## config.mk

```make
export PLATFORM = asap7
export DESIGN_NAME = quad_delta_frontend
export DESIGN_NICKNAME = d
export VERILOG_FILES = /design/src/rtl/quad_delta_frontend.sv
export SDC_FILE = /design/constraint.sdc
export NUM_CORES = 1
export LEC_CHECK = 0
export BUFFER_PORTS_ARGS = -buffer_cell BUFx2_ASAP7_75t_R
export CORE_MARGIN = 1
export CORE_UTILIZATION = 45
export CORNER = TC
export CTS_CLUSTER_SIZE = 8
export DETAILED_ROUTE_END_ITERATION = 16
export SLEW_MARGIN = 5
export SYNTH_ARGS = -nofsm -noshare
export SYNTH_HDL_FRONTEND = slang
export SYNTH_SLANG_ARGS = --single-unit
```

## constraint.sdc

```tcl
# times in ps, capacitances in fF
create_clock -name clk -period 515 [get_ports clk]
set_input_delay 51.5 -clock clk [delete_from_list [all_inputs] [get_ports clk]]
set_output_delay 51.5 -clock clk [all_outputs]
set_load 5 [all_outputs]
```

## src/rtl/quad_delta_frontend.sv

```systemverilog
// Quadrature encoder front end: synchronize, debounce, decode and accumulate one paddle's steps per frame.
// Define QUAD_X4_EN to count every legal transition (x4); default counts one step per full cycle (x1).
module quad_delta_frontend #(
   parameter int SYNC_STAGES      = 2,
   parameter int DEBOUNCE_CYCLES  = 256,
   parameter int DELTA_W          = 8,
   parameter bit VSYNC_ACTIVE_LOW = 1'b1
) (
   input  logic               clk,
   input  logic               reset,
   input  logic               a,
   input  logic               b,
   input  logic               vsync,
   output logic [DELTA_W-1:0] delta,
   output logic               delta_valid,
   output logic               a_clean,
   output logic               b_clean,
   output logic               err
);

   localparam int CNT_W = $clog2(DEBOUNCE_CYCLES + 1);
   localparam logic [CNT_W-1:0] CNT_LAST = CNT_W'(DEBOUNCE_CYCLES - 1);

   logic [1:0]         w_raw;
   logic [1:0]         w_clean;
   logic [1:0]         r_prev;
   logic               r_vsync_q;
   logic               w_strobe;
   logic               w_illegal;
   logic [1:0]         w_step;
   logic [DELTA_W:0]   w_sum;
   logic [DELTA_W-1:0] w_sat;
   logic [DELTA_W-1:0] r_acc;
   logic [DELTA_W-1:0] r_delta;
   logic               r_delta_valid;
   logic               r_err;

   // Channel index 1 is A, index 0 is B, so {a,b} lines up with the decode tables.
   assign w_raw = {a, b};

   genvar gi;
   generate
      for (gi = 0; gi < 2; gi++) begin : g_ch
         logic [SYNC_STAGES-1:0] r_sync;
         logic                   r_clean;
         logic [CNT_W-1:0]       r_cnt;
         logic                   w_s;

         assign w_s = r_sync[SYNC_STAGES-1];

         always_ff @(posedge clk or posedge reset) begin
            if (reset) begin
               r_sync  <= '0;
               r_clean <= 1'b0;
               r_cnt   <= '0;
            end else begin
               r_sync <= {r_sync[SYNC_STAGES-2:0], w_raw[gi]};
               if (w_s == r_clean) begin
                  r_cnt <= '0;
               end else if (r_cnt == CNT_LAST) begin
                  r_clean <= w_s;
                  r_cnt   <= '0;
               end else begin
                  r_cnt <= r_cnt + 1'b1;
               end
            end
         end

         assign w_clean[gi] = r_clean;
      end
   endgenerate

   // Step is a 2-bit two's-complement value: 01 = +1, 11 = -1, 00 = none.
   always_comb begin
      w_step    = 2'b00;
      w_illegal = ((w_clean ^ r_prev) == 2'b11);
`ifdef QUAD_X4_EN
      case ({r_prev, w_clean})
         4'b0001, 4'b0111, 4'b1110, 4'b1000: w_step = 2'b01;
         4'b0010, 4'b1011, 4'b1101, 4'b0100: w_step = 2'b11;
         default:                            w_step = 2'b00;
      endcase
`else
      case ({r_prev, w_clean})
         4'b1000: w_step = 2'b01;
         4'b0100: w_step = 2'b11;
         default: w_step = 2'b00;
      endcase
`endif
   end

   // One extra bit exposes overflow; with |step| <= 1 the sign bit says which rail to clamp to.
   assign w_sum = {r_acc[DELTA_W-1], r_acc} + {{(DELTA_W-1){w_step[1]}}, w_step};
   assign w_sat = (w_sum[DELTA_W] ^ w_sum[DELTA_W-1])
                ? (w_sum[DELTA_W] ? {1'b1, {(DELTA_W-1){1'b0}}} : {1'b0, {(DELTA_W-1){1'b1}}})
                : w_sum[DELTA_W-1:0];

   assign w_strobe = VSYNC_ACTIVE_LOW ? (r_vsync_q & ~vsync) : (~r_vsync_q & vsync);

   always_ff @(posedge clk or posedge reset) begin
      if (reset) begin
         r_prev        <= 2'b00;
         r_vsync_q     <= 1'b0;
         r_err         <= 1'b0;
         r_delta_valid <= 1'b0;
         r_delta       <= '0;
         r_acc         <= '0;
      end else begin
         r_prev        <= w_clean;
         r_vsync_q     <= vsync;
         r_err         <= w_illegal;
         r_delta_valid <= w_strobe;
         // A step arriving on the strobe cycle closes into this frame's delta.
         if (w_strobe) begin
            r_delta <= w_sat;
            r_acc   <= '0;
         end else begin
            r_acc   <= w_sat;
         end
      end
   end

   assign delta       = r_delta;
   assign delta_valid = r_delta_valid;
   assign a_clean     = w_clean[1];
   assign b_clean     = w_clean[0];
   assign err         = r_err;

endmodule

```

==> run metrics <==
remaining design rule violation count=0; data arrival at the endpoint of the critical path=474 ps; worst-case clock buffer depth=2; Antenna Cells=0; number of cells upsized or downsized after cts=0; area share of the leading cell type in the synthesized netlist=52.3%; port buffer count=16; Initial Util=45.9%; share of flip-flops with an asynchronous set or reset after synthesis=100%; drt first pass iters=3; Synthesis Warnings=1; result of the run=complete, no violations; number of fill cells in the layout=404; post-place instance area=37.0 µm²; Clock transition at path regs=38 ps; Layout area overhead=17.0%; critical path capture point type=flop; Cells after DPL=327; aggregate global routing overflow=0; leading post-synthesis cells by cell area=DFFASRHQNx1 (52%), NAND2x1 (5.4%), AND3x1 (4.6%); setup tns final=0 ps; die span in y=10.5 µm; count of boundary I/O pins=17; largest area contributor in the netlist=DFFASRHQNx1; net count reported at finish=282; Num Clock Sinks=45; count of distinct cell types in the synthesized netlist=32; Post-Layout Cell Count=338; worst max-slew margin expressed relative to the limit=39.6%; type of origin of the critical path=flop; Via Count=1935; first-pass GRT wire length=801 µm; synthesized area=32.6 µm²; final estimated routing congestion in global placement=0.519; Std-Cell Core Area=71.0 µm²; die outline area=110 µm²; number of buffers inserted during clock tree synthesis=5; maximum number of pins on one net before global-route repair=46; Setup Buffers After CTS=0; DP Wirelength=343 µm; largest driver fanout on the critical path=8; clock skew after layout=5.36 ps; primary flip-flop cell chosen by synthesis mapping=DFFASRHQNx1; antenna viol nets, final=0; Final Instance Area=38.1 µm²; slew at the pin closest to its max-slew limit=193 ps; max-cap violation count=0; post-synthesis sequential area ratio=52.3%; largest voltage drop on the vdd net=1200 µV; Total Routed Length=475 µm; Initial DRC Count=30; CP Data Required Time=555 ps; power per cell area=4150 nW/µm²; unrepaired setup endpoints after global routing=no; depth of the CTS H-tree=2; type of the setup path with the least slack=reg2reg; Max Slew Vio Count=0; Tcrit/Tclk final=84.4%; kind of path behind the tightest hold check=in2reg; Fin. Hold Viols=0; post-synthesis cell count=210; Clock Tree Root=BUFx2; overall fraction of global-route tracks in use=5.59%; post-route core utilization=53.7%; via count of the first global-routing pass=1810; Leakage=26.7 nW; die outline width=10.5 µm; share of final-layout standard cells stronger than drive strength 1=29.7%; clock latency of the later-clocked register in the worst-skew pair=55 ps; vias per std cell=5.72; TritonCTS clock tree=done; highest achievable clock rate=2300 MHz; Mapped Avg Cell Area=0.155 µm²; average wire per cell in the routed design=1.41 µm; total power of the final layout=0.158 mW; num rows=31; crit path time final=435 ps; register bit count reported by yosys=45; final setup violating endpoints=0
==> critical path, cell delays in order (launching register included) <==
cell         delay, ps
DFFASRHQNx1         91
NAND2x2             32
OR3x2               34
INVx2               24
NAND2x1             19
AND5x1              42
OA22x2              26
FAx1                61
AND2x2              39
NOR2x1              16
OAI21x1             11
OA21x2              22
==> repair_timing <==
action                                  4_1_cts  5_1_grt
endpoints found under the hold margin         3        0
endpoints found under the setup margin        0        0
hold buffers                                  3        0
==> final cells by class <==
cell class                      count  area [µm²]  area share [%]
Tie cell                           45        1.97            5.16
Sequential cell                    45        17.1            44.7
Timing Repair Buffer               19        1.39            3.63
Clock buffer                        8       0.919            2.41
Inverter                           28        1.28            3.37
Multi-Input combinational cell    131        13.7            35.9
Tap cell                           62        1.81            4.74
==> flip-flops by register name (all words and copies together), names as in the netlist <==
| signal | flops |
|---|---|
| a_clean | 1 |
| r_vsync_q | 1 |
| r_acc | 8 |
| delta | 8 |
| g_ch.r_cnt | 18 |
| r_prev | 2 |
| g_ch.r_sync | 4 |
| b_clean | 1 |
| delta_valid | 1 |
| err | 1 |
==> cells in the final DEF, fill, tap and decap left out, types with 2 or more instances in the layout <==
cell type    netlist  final
XNOR2x1            3      3
OR3x2              2      2
AND3x1            17     17
INVx2              1      2
FAx1               2      2
AO32x1             2      2
DFFASRHQNx1       45     45
NOR2x1             8      8
OR5x2              3      3
BUFx2              3     24
NAND2x1           20     20
XNOR2x2            4      4
OR3x1              7      7
AND4x1             3      3
OR2x2              6      6
OA21x2            12     12
XOR2x2             8      8
TIEHIx1            1     45
OR4x1              2      2
AND2x2            14     14
BUFx8              0      2
OAI21x1            3      3
AO21x1             8      8
INVx1             26     25
==> synthesized netlist by cell type (2+ instances only) <==
cell         count
OR5x2            3
OR4x1            2
OA21x2          12
OR3x1            7
INVx1           26
FAx1             2
XNOR2x2          4
OR3x2            2
AND4x1           3
OAI21x1          3
AO32x1           2
AND2x2          14
AND3x1          17
BUFx2            3
DFFASRHQNx1     45
OR2x2            6
NOR2x1           8
XNOR2x1          3
NAND2x1         20
XOR2x2           8
AO21x1           8
BUFx6f           2
==> kinds of logic after synthesis <==
logic type	share of synthesized area [%]
simple gates	24.7
other cells	0.134
flops	52.3
compound gates	8.55
xor+xnor	7.52
buf+inv	5.46
fa+ha+maj	1.25
==> worst paths after layout <==
check	endpoint	from	slack, ps	cells past startpoint
max	delta[6]$_DFFE_PP0P_	a_clean$_DFFE_PP0P_	80	11
min	g_ch[0].r_sync[0]$_DFF_PP0_	b	7	2
max reg2reg	delta[6]$_DFFE_PP0P_	a_clean$_DFFE_PP0P_	80	11
min reg2reg	g_ch[1].r_sync[1]$_DFF_PP0_	g_ch[1].r_sync[0]$_DFF_PP0_	44	1
max in group asynchronous	delta[5]$_DFFE_PP0P_	reset	439	2
min in group asynchronous	g_ch[0].r_cnt[5]$_DFF_PP0_	reset	38	2
==> report_power, final <==
part | switching [mW] | leakage (nW) | internal, mW
logic | 0.0139 | 18.6 | 0.00854
registers | 0.00331 | 6.91 | 0.0699
clock network | 0.0316 | 1.13 | 0.0310
==> routing by layer <==
layer | wire length, µm | global-route usage [%] | part of all wire [%] | vias up
M7 | 0 | 0 | 0 | -
M6 | 0 | 0 | 0 | 0
M5 | 13 | 2.03 | 2.7 | 0
M4 | 25 | 1.98 | 5.3 | 15
M3 | 236 | 10.8 | 50 | 49
M2 | 200 | 12.7 | 42 | 1112
M1 | - | - | - | 759
==> stage by stage <==
stage               setup WS [ps]  hold slack [ps]
global route                 64.9             1.73
finish                       80.3             6.82
detailed placement           87.3             47.3
CTS                          81.1             4.95
floorplan                     114             41.1
global placement             96.4             46.7
(Power assumes the default switching activity.)
